File: src/rtl/program_loader_pkg.sv
// program_loader_pkg: shared constants, state encoding and checksum type for the boot loader
package program_loader_pkg;
    localparam int DEF_MEM_SIZE  = 4096;
    localparam int DEF_WORD_SIZE = 20;
    localparam int DEF_ADDR_SIZE = 16;

    function automatic int bpw(input int word_size);
        return (word_size + 7) / 8;
    endfunction

    localparam int BPW = bpw(DEF_WORD_SIZE);

    typedef logic [7:0] csum_t;
    typedef logic [2:0] state_t;

    localparam state_t IDLE   = 3'd0;
    localparam state_t CNT_HI = 3'd1;
    localparam state_t CNT_LO = 3'd2;
    localparam state_t BYTE   = 3'd3;
    localparam state_t WRITE  = 3'd4;
    localparam state_t CSUM   = 3'd5;
    localparam state_t DONE   = 3'd6;
    localparam state_t ERROR  = 3'd7;
endpackage

File: src/rtl/program_loader_if.sv
// program_loader_if: host byte stream plus program RAM write port
interface program_loader_if
    import program_loader_pkg::*;
#(
    parameter int WORD_SIZE = DEF_WORD_SIZE,
    parameter int ADDR_SIZE = DEF_ADDR_SIZE
);
    logic [7:0]           rx_data_i;
    logic                 rx_valid_i;
    logic                 rx_ready_o;
    logic                 wr_en_o;
    logic [ADDR_SIZE-1:0] wr_addr_o;
    logic [WORD_SIZE-1:0] wr_data_o;

    modport slave  (input rx_data_i, rx_valid_i, output rx_ready_o, wr_en_o, wr_addr_o, wr_data_o);
    modport master (output rx_data_i, rx_valid_i, input rx_ready_o, wr_en_o, wr_addr_o, wr_data_o);
endinterface

File: src/rtl/program_loader_word_assembler.sv
// word_assembler: big-endian byte shift register; word_full flags that the next shift completes a word
module word_assembler
    import program_loader_pkg::*;
#(
    parameter int WORD_SIZE = DEF_WORD_SIZE,
    parameter int NB        = BPW
) (
    input  logic                 clk,
    input  logic                 reset_n,
    input  logic                 clear,
    input  logic                 shift,
    input  logic [7:0]           data,
    output logic [WORD_SIZE-1:0] word,
    output logic                 word_full
);
    localparam int IW = NB > 1 ? $clog2(NB) : 1;

    logic [IW-1:0] idx;

    assign word_full = idx == IW'(NB - 1);

    // bits shifted above WORD_SIZE fall off, discarding the excess of the first byte
    always_ff @(posedge clk or negedge reset_n) begin
        if (!reset_n) begin
            idx  <= '0;
            word <= '0;
        end else if (clear) begin
            idx  <= '0;
            word <= '0;
        end else if (shift) begin
            word <= WORD_SIZE'({word, data});
            idx  <= word_full ? '0 : idx + 1'b1;
        end
    end
endmodule

File: src/rtl/program_loader.sv
// program_loader: streams a checksummed image into program RAM, holding the core in reset until it verifies
module program_loader
    import program_loader_pkg::*;
#(
    parameter int MEM_SIZE  = DEF_MEM_SIZE,
    parameter int WORD_SIZE = DEF_WORD_SIZE,
    parameter int ADDR_SIZE = DEF_ADDR_SIZE
) (
    input  logic             clk,
    input  logic             reset_n,
    input  logic             start_i,
    program_loader_if.slave  bus,
    output logic             cpu_reset_o,
    output logic             busy_o,
    output logic             done_o,
    output logic             error_o
);
    localparam logic [16:0] MAX_N = 17'(MEM_SIZE);

    state_t               state, nxt;
    logic [15:0]          remaining;
    logic [15:0]          n;
    logic [ADDR_SIZE-1:0] addr;
    csum_t                sum;
    logic                 accept, launch, word_full;
    logic [WORD_SIZE-1:0] word;

    assign accept = bus.rx_valid_i && bus.rx_ready_o;
    assign launch = start_i && (state == IDLE || state == DONE || state == ERROR);
    // remaining holds COUNT_HI in its low byte until COUNT_LO arrives
    assign n = {remaining[7:0], bus.rx_data_i};
    assign bus.wr_addr_o = addr;
    assign bus.wr_data_o = word;

    word_assembler #(.WORD_SIZE(WORD_SIZE), .NB(bpw(WORD_SIZE))) u_asm (
        .clk       (clk),
        .reset_n   (reset_n),
        .clear     (launch),
        .shift     (accept && state == BYTE),
        .data      (bus.rx_data_i),
        .word      (word),
        .word_full (word_full)
    );

    always_comb begin
        nxt = state;
        case (state)
            IDLE, DONE, ERROR: nxt = launch ? CNT_HI : state;
            CNT_HI:            nxt = accept ? CNT_LO : state;
            CNT_LO:            if (accept) nxt = (n == 16'd0) ? CSUM : ({1'b0, n} > MAX_N) ? ERROR : BYTE;
            BYTE:              nxt = (accept && word_full) ? WRITE : state;
            WRITE:             nxt = (remaining == 16'd1) ? CSUM : BYTE;
            CSUM:              if (accept) nxt = (csum_t'(sum + bus.rx_data_i) == 8'd0) ? DONE : ERROR;
            default:           nxt = IDLE;
        endcase
    end

    always_ff @(posedge clk or negedge reset_n) begin
        if (!reset_n) begin
            state          <= IDLE;
            remaining      <= '0;
            addr           <= '0;
            sum            <= '0;
            bus.rx_ready_o <= 1'b0;
            bus.wr_en_o    <= 1'b0;
            cpu_reset_o    <= 1'b1;
            busy_o         <= 1'b0;
            done_o         <= 1'b0;
            error_o        <= 1'b0;
        end else begin
            state          <= nxt;
            bus.rx_ready_o <= nxt == CNT_HI || nxt == CNT_LO || nxt == BYTE || nxt == CSUM;
            bus.wr_en_o    <= nxt == WRITE;
            cpu_reset_o    <= nxt != DONE;
            busy_o         <= !(nxt == IDLE || nxt == DONE || nxt == ERROR);
            done_o         <= nxt == DONE;
            error_o        <= nxt == ERROR;
            if (launch) begin
                sum  <= '0;
                addr <= '0;
            end else begin
                if (accept) sum <= sum + bus.rx_data_i;
                if (state == WRITE) addr <= addr + 1'b1;
            end
            if (accept && state == CNT_HI) remaining <= {8'd0, bus.rx_data_i};
            else if (accept && state == CNT_LO) remaining <= n;
            else if (state == WRITE) remaining <= remaining - 16'd1;
        end
    end
endmodule

File: src/flat_wrapper.sv
// flat-port wrapper written by rule: the top's interface ports become plain ports
module program_loader_flat import program_loader_pkg::*;
#(
    parameter int MEM_SIZE  = DEF_MEM_SIZE,
    parameter int WORD_SIZE = DEF_WORD_SIZE,
    parameter int ADDR_SIZE = DEF_ADDR_SIZE
)
  (clk, reset_n, start_i, cpu_reset_o, busy_o, done_o, error_o, bus_rx_data_i, bus_rx_valid_i, bus_rx_ready_o, bus_wr_en_o, bus_wr_addr_o, bus_wr_data_o);
  program_loader_if #(.WORD_SIZE(WORD_SIZE), .ADDR_SIZE(ADDR_SIZE)) bus_i ();
  input  logic clk;
  input  logic reset_n;
  input  logic start_i;
  output logic cpu_reset_o;
  output logic busy_o;
  output logic done_o;
  output logic error_o;
  input wire logic [$bits(bus_i.rx_data_i)-1:0] bus_rx_data_i;
  input wire logic [$bits(bus_i.rx_valid_i)-1:0] bus_rx_valid_i;
  output wire logic [$bits(bus_i.rx_ready_o)-1:0] bus_rx_ready_o;
  output wire logic [$bits(bus_i.wr_en_o)-1:0] bus_wr_en_o;
  output wire logic [$bits(bus_i.wr_addr_o)-1:0] bus_wr_addr_o;
  output wire logic [$bits(bus_i.wr_data_o)-1:0] bus_wr_data_o;
  assign bus_i.rx_data_i = bus_rx_data_i;
  assign bus_i.rx_valid_i = bus_rx_valid_i;
  assign bus_rx_ready_o = bus_i.rx_ready_o;
  assign bus_wr_en_o = bus_i.wr_en_o;
  assign bus_wr_addr_o = bus_i.wr_addr_o;
  assign bus_wr_data_o = bus_i.wr_data_o;
  program_loader #(.MEM_SIZE(MEM_SIZE), .WORD_SIZE(WORD_SIZE), .ADDR_SIZE(ADDR_SIZE)) u_core (.clk(clk), .reset_n(reset_n), .start_i(start_i), .bus(bus_i), .cpu_reset_o(cpu_reset_o), .busy_o(busy_o), .done_o(done_o), .error_o(error_o));
endmodule
File: config.mk
export PLATFORM = asap7
export DESIGN_NAME = program_loader_flat
export DESIGN_NICKNAME = d
export VERILOG_FILES = /design/src/rtl/program_loader_pkg.sv /design/src/rtl/program_loader_if.sv /design/src/rtl/program_loader_word_assembler.sv /design/src/rtl/program_loader.sv /design/src/flat_wrapper.sv
export SDC_FILE = /design/constraint.sdc
export NUM_CORES = 1
export LEC_CHECK = 0
export BUFFER_PORTS_ARGS = -buffer_cell BUFx2_ASAP7_75t_R
export CORE_ASPECT_RATIO = 0.6
export CORE_MARGIN = 1
export CORE_UTILIZATION = 45
export CORNER = TC
export CTS_CLUSTER_DIAMETER = 8
export DETAILED_ROUTE_END_ITERATION = 16
export PLACE_DENSITY = 0.66
export SLEW_MARGIN = 20
export SYNTH_ARGS = -nofsm -noshare
export SYNTH_HDL_FRONTEND = slang
export SYNTH_SLANG_ARGS = --single-unit
File: constraint.sdc
# times in ps, capacitances in fF
create_clock -name clk -period 1000 [get_ports clk]
set_input_delay 100 -clock clk [delete_from_list [all_inputs] [get_ports clk]]
set_output_delay 100 -clock clk [all_outputs]
set_load 1 [all_outputs]
==> summary.md, run 1 <==
| Metric | Value |
|---|---|
| M4 GRT Util | `around 2.5%` |
| Nets | `~580` |
| Sequential area share after synthesis | `a little over two fifths` |
| Period utilisation layout | `about two fifths` |
| DR vias | `4624` |
| Die width | `17.1 um` |
| Gate power share | `between 50% and 60%` |
| Mapped Cells | `~450` |
| Worst-Margin Slew | `235 ps` |
| Vias per cell | `roughly 7.2` |
| Drt wl/cell | `2.01 um` |
| Gr usage total | `roughly 8.4%` |
| Most frequent CP cell | `OR5x1` |
| CP top delay family | `simple AND/OR/NAND/NOR gates` |
| DRC | `0` |
| Synth Register Bits | `~70` |
| CP peak stage delay | `96 ps` |
| CP Capture Type | `flip-flop` |
| Buf/Inv on CP | `1` |
| Post-cts sizing count | `0` |
| PD cells | `about 5500 nW/um^2` |
| Hold path depth | `2` |
| DIE AREA | `roughly 190 sq um` |
| Clock power share | `16.0%` |
| Port Buffers | `53` |
| Pins Over Slew Limit | `0` |
| Clock sinks | `71` |
| Hold WC Path Type | `in -> reg` |
| Die Y | `approximately 11 um` |
| Async set or reset register ratio after synthesis | `100%` |
| Flop2flop setup slack | `between 500 and 600 ps` |
| DR pass1 iterations | `4` |
| Finished Core Util | `about 53%` |
| Rows | `33` |
| Setup TNS Final | `0 ps` |
| Grt ovf | `0` |
| CTS Buf Count | `9` |
| CTS Buffer Depth | `2` |
| Count of different cell masters after synthesis | `37` |
| Final WL | `1.29 mm` |
| Final setup violation count | `0` |
| GRT M2 Usage | `between 20% and 30%` |
| Depth of the CTS H-tree | `3` |
| Worst-Skew Late Latency | `between 60 and 70 ps` |
| Synth Cell Area | `61.9 sq um` |
| Syn-to-layout area delta | `15.6%` |
| Clk slew on worst S/H paths | `~25 ps` |
| Reg power frac | `between 30 and 40%` |
| Required @ worst endpoint | `roughly 1000 ps` |
| Largest net degree at the start of global routing | `slightly above 70` |
| Root Driver | `BUFx4` |
| Max-slew headroom | `between 20% and 30%` |
| DR iter-0 viols | `141` |
| Reg2reg path depth | `7` |
| Placed wire-length estimate | `~930 um` |
| Worst EP arrival | `roughly 460 ps` |
| DP Cell Count | `625` |
| Fmax | `~2400 MHz` |
| Max-cap viol count | `0` |
| P_leak | `between 0.05 and 0.06 uW` |
| Worst R2R Start | `u_core.state[1]` |
| Yosys warns | `1` |
| Fin crit period | `between 400 and 500 ps` |
| Io pins | `54` |
| Worst vdd ir | `between 1000 and 1500 uV` |
| Share of layout cells above drive strength 1 | `28.0%` |
| Initial Utilization | `a little under half` |
| CP max-delay cell | `DFFASRHQNx1` |
| Psw | `~160 uW` |
| Gr busiest metal | `M2` |
| Startpoint class of the critical path | `flip-flop` |
| Avg Cell Area, Syn | `0.137 sq um` |
| GR Util M3 | `14.7%` |
| First-pass GRT wire length | `approximately 2.1 mm` |
| Switching part of the total | `around two fifths` |
| Int Power | `roughly 240 uW` |
| RD Place Congestion | `0.580` |
| Vias in the first global route | `4132` |
| Status | `complete, no violations` |
| Non-Filler Instances | `641` |
| Kind of critical path | `reg -> reg` |
| Hold_buf cts | `0` |
| Worst reg2reg path endpoint | `u_core.bus.wr_addr_o[15]` |
| Max FO, Critical Path | `11` |
| Max Clock Skew | `around 4.0 ps` |
| RSZ-0062 raised after global routing | `no` |
| Post-CTS setup buffers | `0` |
| Main flop type after synthesis | `DFFASRHQNx1` |
| Fin. Hold Viols | `0` |
| Crit path cell chain | `INVx1 -> OR5x1 -> OR5x1 -> OR2x2 -> OR5x1 -> XNOR2x1 -> AND2x2` |
| ANT nets after route | `0` |
| Hold Path Sink | `u_core.u_asm.word[0]` |
| N_diodes | `0` |
| Hold path startpoint | `bus_rx_data_i[0]` |
| Total core area | `about 130 sq um` |
| CTS tree | `done` |
## kinds of logic (layout without fill, tap and decap cells)
logic type               count (synthesis)  after routing  share of synthesized area (%)
adder cells (fa/ha/maj)                  5              5                           1.18
AO/OA/AOI/OAI                           95             95                           16.5
other                                    1             71                         0.0706
AND/OR/NAND/NOR                        160            160                           23.7
buffers and inverters                   92            144                           7.56
XOR/XNOR                                29             29                           7.53
flip-flops                              71             71                           43.5
## flip-flops by register name, indices dropped and copies added (netlist names)
signal,flops
u_core.done_o,1
u_core.u_asm.word,20
u_core.bus.wr_en_o,1
u_core.cpu_reset_o,1
u_core.busy_o,1
u_core.u_asm.idx,2
u_core.sum,8
u_core.bus.wr_addr_o,16
u_core.bus.rx_ready_o,1
u_core.state,3
u_core.error_o,1
u_core.remaining,16
## stage by stage
step           hold slack, ps  total power [uW]  worst slack (ps)  cell area (sq um)
5_1_grt                  61.7               407               576               71.6
6_report                 63.8               392               588               71.6
3_3_place_gp             64.6               327               582               69.5
3_5_place_dp             65.6               329               577               69.5
2_1_floorplan            60.9               301               625               65.0
4_1_cts                  62.9               392               591               71.6
## placed cells by master, fill, tap and decap left out, drive strengths merged, types with 5 or more instances in the layout
| cell | instances |
|---|---|
| INV | 76 |
| DFFASRHQN | 71 |
| TIEHI | 71 |
| BUF | 67 |
| AO21 | 52 |
| AND3 | 52 |
| AND2 | 27 |
| XNOR2 | 25 |
| NAND2 | 20 |
| NOR2 | 16 |
| OR3 | 14 |
| OR2 | 9 |
| OA211 | 9 |
| OA21 | 8 |
| OR4 | 7 |
| OR5 | 5 |
| AO32 | 5 |
## final cells by class
cell class | count | area (sq um)
multi-input combinational | 289 | 30.3
timing repair buffer | 55 | 4.04
sequential | 71 | 26.9
fill | 744 | 62.6
clock buffer | 12 | 1.47
clock inverter | 4 | 0.627
tap | 66 | 1.92
tie | 71 | 3.11
inverter | 73 | 3.22
## power groups by stage
stage          clock network, uW  logic, uW  registers [uW]
2_1_floorplan                  0        178             122
3_3_place_gp                   0        197             130
3_5_place_dp                   0        199             130
4_1_cts                     63.8        200             128
5_1_grt                     66.2        210             131
6_report                    62.7        200             129
## worst max-delay path by stage
stage / cells past startpoint / start / end
2_1_floorplan: 10 / bus_rx_data_i[0] / u_core.done_o
3_3_place_gp: 11 / bus_rx_data_i[0] / u_core.done_o
3_5_place_dp: 11 / bus_rx_data_i[0] / u_core.done_o
4_1_cts: 7 / u_core.state[1] / u_core.bus.wr_addr_o[15]
5_1_grt: 7 / u_core.state[1] / u_core.bus.wr_addr_o[15]
6_report: 7 / u_core.state[1] / u_core.bus.wr_addr_o[15]
## cells in the mapped netlist, drive strengths merged, types with 2 or more instances
cell type	instances	area share, %
MAJ	4	0.85
NOR2	16	2.3
INV	73	5.2
OAI21	4	0.75
OR3	14	2.0
DFFASRHQN	71	43
OA211	9	1.7
AO32	5	0.94
AO21	52	7.3
XNOR2	25	6.5
AND5	4	0.75
OR4	7	1.2
OR5	5	0.94
AND2	27	3.8
NAND2	20	2.8
AO22	2	0.42
XOR2	4	1.0
AOI21	2	0.38
AND3	52	7.3
NAND3	4	1.0
AOI211	3	0.85
AND4	2	0.33
BUF	19	2.4
OA21	8	1.3
AO221	4	0.94
OR2	9	1.3
## layer usage
metal / wire length, um / vias up
M1: - / 1682
M6: 0 / 0
M3: 557 / 348
M4: 146 / 55
M2: 537 / 2539
M7: 0 / -
M5: 46 / 0
Power figures use the tool's default switching activity.
==> run 2, diff against run 1 <==
==> constraint.sdc (replaced) <==
# times in ps, capacitances in fF
create_clock -name clk -period 430 [get_ports clk]
set_input_delay 43 -clock clk [delete_from_list [all_inputs] [get_ports clk]]
set_output_delay 43 -clock clk [all_outputs]
set_load 1 [all_outputs]
==> run 2 against run 1 <==
Net effect:
- critical path depth increased by 2
- design area up 0.53%
- routed wire length fell by 1.2%
- via count increased by 0.48%
- hold slack lost 59 ps
- register-to-register slack got worse by 520 ps
- utilization is 0.28 points higher
- fmax grew 13%
- clock-buffer cell count down 3
- critical endpoint is now u_core.done_o
==> summary.md, run 2 (same netlist as run 1, synthesis figures left out) <==
| Metric | Value |
|---|---|
| Post-cts sizing count | `0 (unchanged)` |
| CTS tree | `done` |
| Nets | `587 (+0.69%)` |
| Largest net degree at the start of global routing | `39 (-46%)` |
| Pre-CTS worst setup slack | `61.9 ps (-516 ps)` |
| Post-CTS setup buffers | `0 (unchanged)` |
| Max FO, Critical Path | `6 (-5)` |
| Finished Core Util | `53.6% (+0.28 points)` |
| Rows | `33 (unchanged)` |
| Max-cap viol count | `0 (unchanged)` |
| DR vias | `4646 (+0.48%)` |
| DRC | `0 (unchanged)` |
| Die width | `17.1 um (unchanged)` |
| Footprint of the multi-input gates | `30.3 sq um (unchanged)` |
| Vias per cell | `7.20 (-0.15%)` |
| Root Driver | `BUFx4` |
| CTS Buf Count | `9 (unchanged)` |
| Depth of the CTS H-tree | `3 (unchanged)` |
| Fmax | `2740 MHz (+13%)` |
| Final WL | `1.27 mm (-1.2%)` |
| CP endpoint | `u_core.done_o` |
| Reg area | `26.9 sq um (unchanged)` |
| Final setup violation count | `0 (unchanged)` |
| Initial Utilization | `46.1% (unchanged)` |
| Placed wire-length estimate | `947 um (+2.3%)` |
| DIE AREA | `190 sq um (unchanged)` |
| RSZ-0062 raised after global routing | `no` |
| Pins Over Slew Limit | `0 (unchanged)` |
| Worst hold slack | `4.90 ps (-58.9 ps)` |
| P_leak | `0.0507 uW (+0.67%)` |
| PnR worst setup slack | `64.8 ps (-523 ps)` |
| FILL cells | `715 (-3.9%)` |
| ANT nets after route | `0 (unchanged)` |
| Kind of critical path | `reg -> reg` |
| M3 wire len | `543 um (-2.5%)` |
| N_diodes | `0 (unchanged)` |
| Worst vdd ir | `3190 uV (+140%)` |
| Die Y | `11.1 um (unchanged)` |
| DR pass1 iterations | `5 (+1)` |
| Clock sinks | `71 (unchanged)` |
| Io pins | `54 (unchanged)` |
| Reg2reg path depth | `9 (+2)` |
| Worst reg2reg path endpoint | `u_core.done_o` |
| DR iter-0 viols | `111 (-21%)` |
| Hold_buf cts | `0 (unchanged)` |
| Pwr Total | `898 uW (+130%)` |
| Share of layout cells above drive strength 1 | `28.5% (+0.50 points)` |
| Vias in the first global route | `4169 (+0.90%)` |
| Setup TNS Final | `0 ps (unchanged)` |
| Hold WC Path Type | `in -> async` |
| Fin. Hold Viols | `0 (unchanged)` |
| Gr usage total | `8.27% (-0.12 points)` |
| Period utilisation layout | `84.9% (+44 points)` |
| First-pass GRT wire length | `2.04 mm (-1.8%)` |
| Commonest non-fill, non-tap cells in the layout | `INVx1 (72), DFFASRHQNx1 (71), TIEHIx1 (71), BUFx2 (53)` |
| Syn-to-layout area delta | `16.2%` |
| CTS Buffer Depth | `2 (unchanged)` |
| Required @ worst endpoint | `477 ps (-569 ps)` |
| Crit path from | `u_core.sum[0]` |
| Drt wl/cell | `1.97 um (-1.9%)` |
| Port Buffers | `53 (unchanged)` |
| Flop2flop setup slack | `65 ps (-523 ps)` |
| Max Clock Skew | `4.30 ps (+0.343 ps)` |
| Worst-Skew Late Latency | `64 ps (about the same)` |
| RD Place Congestion | `0.593 (+2.2%)` |
| Grt ovf | `0 (unchanged)` |
| Clk slew on worst S/H paths | `26 ps (about the same)` |
| WL M4 | `143 um (-2.1%)` |
| Max-slew headroom | `44.2% (+18 points)` |
| Status | `complete, no violations` |
| Startpoint class of the critical path | `flip-flop` |
| Fin crit period | `365 ps (-46.9 ps)` |
| Worst EP arrival | `412 ps (-46 ps)` |
| PD cells | `12500 nW/um^2 (+130%)` |
| Worst R2R Start | `u_core.sum[0]` |
| Max reg flops | `20 (unchanged)` |
| Wl on M2 | `540 um (+0.56%)` |
| Total core area | `134 sq um (unchanged)` |
| Most flops, register | `u_core.u_asm.word` |
| Worst-Margin Slew | `178 ps (-57.1 ps)` |
| Commonest non-fill, non-tap cell in the layout | `INVx1` |
| CP Capture Type | `flip-flop` |
## run 2: per-layer routing
layer / global-route usage, % / part of all wire, % / up-vias
M7: 0 / 0 / -
M6: 0 / 0 / 0
M5: 2.54 / 3.6 / 0
M4: 3.23 / 11 / 56
M3: 14.0 / 43 / 318
M2: 21.1 / 42 / 2582
M1: - / - / 1690
## run 2: through the flow
stage | std cells | instance area [sq um]
after detailed placement | 629 | 70.0
after CTS | 645 | 72.0
final | 645 | 72.0
after global placement | 629 | 70.0
after global routing | 645 | 72.0
after floorplan | 523 | 65.0
## run 2: worst min path at each step
stage,startpoint,to,slack [ps],cells past startpoint
4_1_cts,bus_rx_data_i[0],u_core.u_asm.word[0],4,2
3_5_place_dp,u_core.remaining[13],u_core.remaining[13],64,1
2_1_floorplan,reset_n,u_core.cpu_reset_o,16,0
5_1_grt,bus_rx_data_i[0],u_core.u_asm.word[0],2,2
6_report,reset_n,u_core.done_o,5,1
3_3_place_gp,u_core.remaining[13],u_core.remaining[13],64,1
## run 2: cell type report
type | instances | share of cell area (%)
clock buffer | 9 | 1.28
timing repair buffer | 59 | 6.26
tie | 71 | 4.31
sequential | 71 | 37.4
clock inverter | 7 | 1.52
multi-input combinational | 289 | 42.1
inverter | 73 | 4.48
tap | 66 | 2.67
## run 2: worst max-delay path, stage by stage, from the launching register on
cell	delay, ps
DFFASRHQNx1	77
NOR2x1	25
FAx1	39
INVx1	18
MAJx2	33
OA211x2	32
OR5x1	49
AO211x2	26
OA31x2	32
NOR2x1	15
## run 2: report_power, final
part / switching (uW) / internal [uW]
Combinational: 234 / 244
Sequential: 52.4 / 240
Clock: 81.1 / 47.3
Total: 367 / 531
==> run 3, diff against run 2 <==
--- a/config.mk
+++ b/config.mk
@@ -12,7 +12,7 @@
 export CORNER = TC
 export CTS_CLUSTER_DIAMETER = 8
 export DETAILED_ROUTE_END_ITERATION = 16
-export PLACE_DENSITY = 0.66
+export PLACE_DENSITY = 0.68
 export SLEW_MARGIN = 20
 export SYNTH_ARGS = -nofsm -noshare
 export SYNTH_HDL_FRONTEND = slang
==> constraint.sdc (replaced) <==
# times in ps, capacitances in fF
create_clock -name clk -period 300 [get_ports clk]
set_input_delay 30 -clock clk [delete_from_list [all_inputs] [get_ports clk]]
set_output_delay 30 -clock clk [all_outputs]
set_load 1 [all_outputs]
==> run 3 against run 2 <==
Net effect:
- the run now ends with negative setup slack unresolved
- sequential share of layout area shrank 3.3 points
- global-route usage increased by 0.52 points
- critical path depth unchanged
- die area unchanged
- utilization is 5.2 points higher
- cell count up 12%
- critical endpoint is now u_core.busy_o
- largest power group unchanged
- highest routed layer unchanged
==> summary.md, run 3 (same netlist as run 1, synthesis figures left out) <==
| Metric | Value |
|---|---|
| Status | `finished with violations` |
| Failing checks | `negative setup slack` |
| DR iter-0 viols | `181 (+63%)` |
| Worst R2R Start | `u_core.sum[1]` |
| Gr usage total | `8.78% (+0.52 points)` |
| CP Capture Type | `flip-flop` |
| CTS Buf Count | `9 (unchanged)` |
| Startpoint class of the critical path | `flip-flop` |
| N_diodes | `0 (unchanged)` |
| Root Driver | `BUFx4` |
| Nets | `662 (+13%)` |
| DIE AREA | `190 sq um (unchanged)` |
| Port Buffers | `53 (unchanged)` |
| First-pass GRT wire length | `2.16 mm (+6.0%)` |
| Total core area | `134 sq um (unchanged)` |
| CTS tree | `done` |
| Buf/Inv on CP | `2 (+1)` |
| CP max-delay cell | `DFFASRHQNx1` |
| P_leak | `0.0620 uW (+22%)` |
| RSZ-0062 raised after global routing | `yes` |
| Commonest non-fill, non-tap cells in the layout | `DFFASRHQNx1 (71), TIEHIx1 (71), INVx1 (70), BUFx3 (69), BUFx2 (60)` |
| Clock sinks | `71 (unchanged)` |
| Max Clock Skew | `4.70 ps (+0.398 ps)` |
| Most flops, register | `u_core.u_asm.word` |
| Switching part of the total | `39.4% (-1.4 points)` |
| Initial Utilization | `46.1% (unchanged)` |
| Psw | `557 uW (+52%)` |
| Fmax | `2960 MHz (+8.2%)` |
| Post-route cell area | `79.0 sq um (+9.7%)` |
| Share of layout cells above drive strength 1 | `37.5% (+9.0 points)` |
| Worst EP arrival | `398 ps (-14 ps)` |
| CTS Buffer Depth | `2 (unchanged)` |
| Clock power share | `13.2% (-1.1 points)` |
| PnR worst setup slack | `-37.7 ps (-102 ps)` |
| Required @ worst endpoint | `361 ps (-117 ps)` |
| Fin. Hold Viols | `0 (unchanged)` |
| Setup TNS Final | `-266 ps (-266 ps)` |
| Rows | `33 (unchanged)` |
| RD Place Congestion | `0.605 (+2.1%)` |
| CP top delay family | `compound AO/OA/AOI/OAI gates` |
| Max-cap viol count | `0 (unchanged)` |
| Max reg flops | `20 (unchanged)` |
| Worst-Margin Slew | `79.3 ps (-99.1 ps)` |
| Int Power | `855 uW (+61%)` |
| Fin crit period | `338 ps (-27.5 ps)` |
| Vias per cell | `6.79 (-5.7%)` |
| Syn-to-layout area delta | `27.5%` |
| DR vias | `4889 (+5.2%)` |
| Crit path from | `u_core.sum[1]` |
| Max FO, Critical Path | `6 (unchanged)` |
| DRC | `0 (unchanged)` |
| Period utilisation layout | `113% (+28 points)` |
| CP peak stage delay | `72 ps (-6 ps)` |
| Pins Over Slew Limit | `0 (unchanged)` |
| Die Y | `11.1 um (unchanged)` |
| Grt ovf | `0 (unchanged)` |
| Hold WC Path Type | `in -> reg` |
| Gate power share | `58.9% (+5.7 points)` |
| Max-slew headroom | `75.2% (+31 points)` |
| Die width | `17.1 um (unchanged)` |
| Placed wire-length estimate | `1.03 mm (+9.0%)` |
| Io pins | `54 (unchanged)` |
| Drt wl/cell | `1.89 um (-4.3%)` |
| Final WL | `1.36 mm (+6.8%)` |
| Finished Core Util | `58.8% (+5.2 points)` |
| Flop2flop setup slack | `-38 ps (-102 ps)` |
| Vias in the first global route | `4370 (+4.8%)` |
| Depth of the CTS H-tree | `3 (unchanged)` |
| Final setup violation count | `13 (+13)` |
| PD cells | `17900 nW/um^2 (+43%)` |
| Crit path cell chain | `INVx2 -> FAx1 -> BUFx3 -> OA21x2 -> OA211x2 -> OR5x1 -> AO211x2 -> OA31x2 -> OA21x2` |
| Clk slew on worst S/H paths | `27 ps (about the same)` |
| Most frequent CP cell | `OA21x2` |
| ANT nets after route | `0 (unchanged)` |
| Area after DPL | `75.2 sq um (+7.5%)` |
| Worst vdd ir | `5030 uV (+58%)` |
| DR pass1 iterations | `4 (-1)` |
| Hold path startpoint | `bus_rx_data_i[0]` |
| Pwr Total | `1410 uW (+57%)` |
| Largest net degree at the start of global routing | `33 (-15%)` |
| Worst-Skew Late Latency | `65 ps (about the same)` |
| Kind of critical path | `reg -> reg` |
| Reg power frac | `27.9% (-4.6 points)` |
## run 3: changes by cell type in the layout (fill, tap and decap cells not counted), sizes merged
cell,delta
BUF,+75
## run 3: layer usage
metal | vias up | routed length, um | global-route usage (%) | share of wire (%)
M1 | 1839 | - | - | -
M2 | 2657 | 559 | 22.8 | 41
M3 | 337 | 612 | 15.5 | 45
M4 | 56 | 151 | 2.64 | 11
M5 | 0 | 36 | 2.14 | 2.6
M6 | 0 | 0 | 0 | 0
M7 | - | 0 | 0 | 0
## run 3: through the flow
stage	instances	hold WS (ps)	setup slack, ps
final	720	6.64	-37.7
after global routing	720	4.36	-46.4
after CTS	714	1.89	-36.4
after detailed placement	687	42.7	-50.3
after global placement	687	42.5	-38.9
after floorplan	523	3.33	-41.4
## run 3: cell type report
cell class / instances / area, sq um
Clock buffer: 9 / 0.919
Clock inverter: 7 / 1.08
Fill cell: 740 / 55.3
Inverter: 73 / 3.28
Multi-Input combinational cell: 289 / 30.6
Sequential cell: 71 / 26.9
Tap cell: 66 / 1.92
Tie cell: 71 / 3.11
Timing Repair Buffer: 134 / 11.1
## run 3: what timing repair did
item	4_1_cts	5_1_grt
hold buffers	6	1
pin swaps	14	6
endpoints found under the setup margin	15	17
endpoints found under the hold margin	18	1
resized for setup	2	5
setup buffers	5	6
## run 3: final timing paths
path / endpoint / cells past startpoint
worst max-delay path: u_core.busy_o / 9
worst min register to register: u_core.remaining[13] / 1
worst min-delay path: u_core.remaining[0] / 3
min in group asynchronous: u_core.bus.wr_addr_o[1] / 4
worst max register to register: u_core.busy_o / 9
max in group asynchronous: u_core.cpu_reset_o / 4
## run 3: tightest hold or removal path: cells and delay by family
kind / cells / cell delay [ps]
AO/OA/AOI/OAI: 1 / 22
buffers and inverters: 2 / 37
## run 3: power groups by stage
stage	clock (uW)	combinational [uW]	sequential, uW
floorplan	0	595	408
global placement	0	797	400
detailed placement	0	804	402
CTS	188	815	395
global route	196	869	399
finish	186	832	394
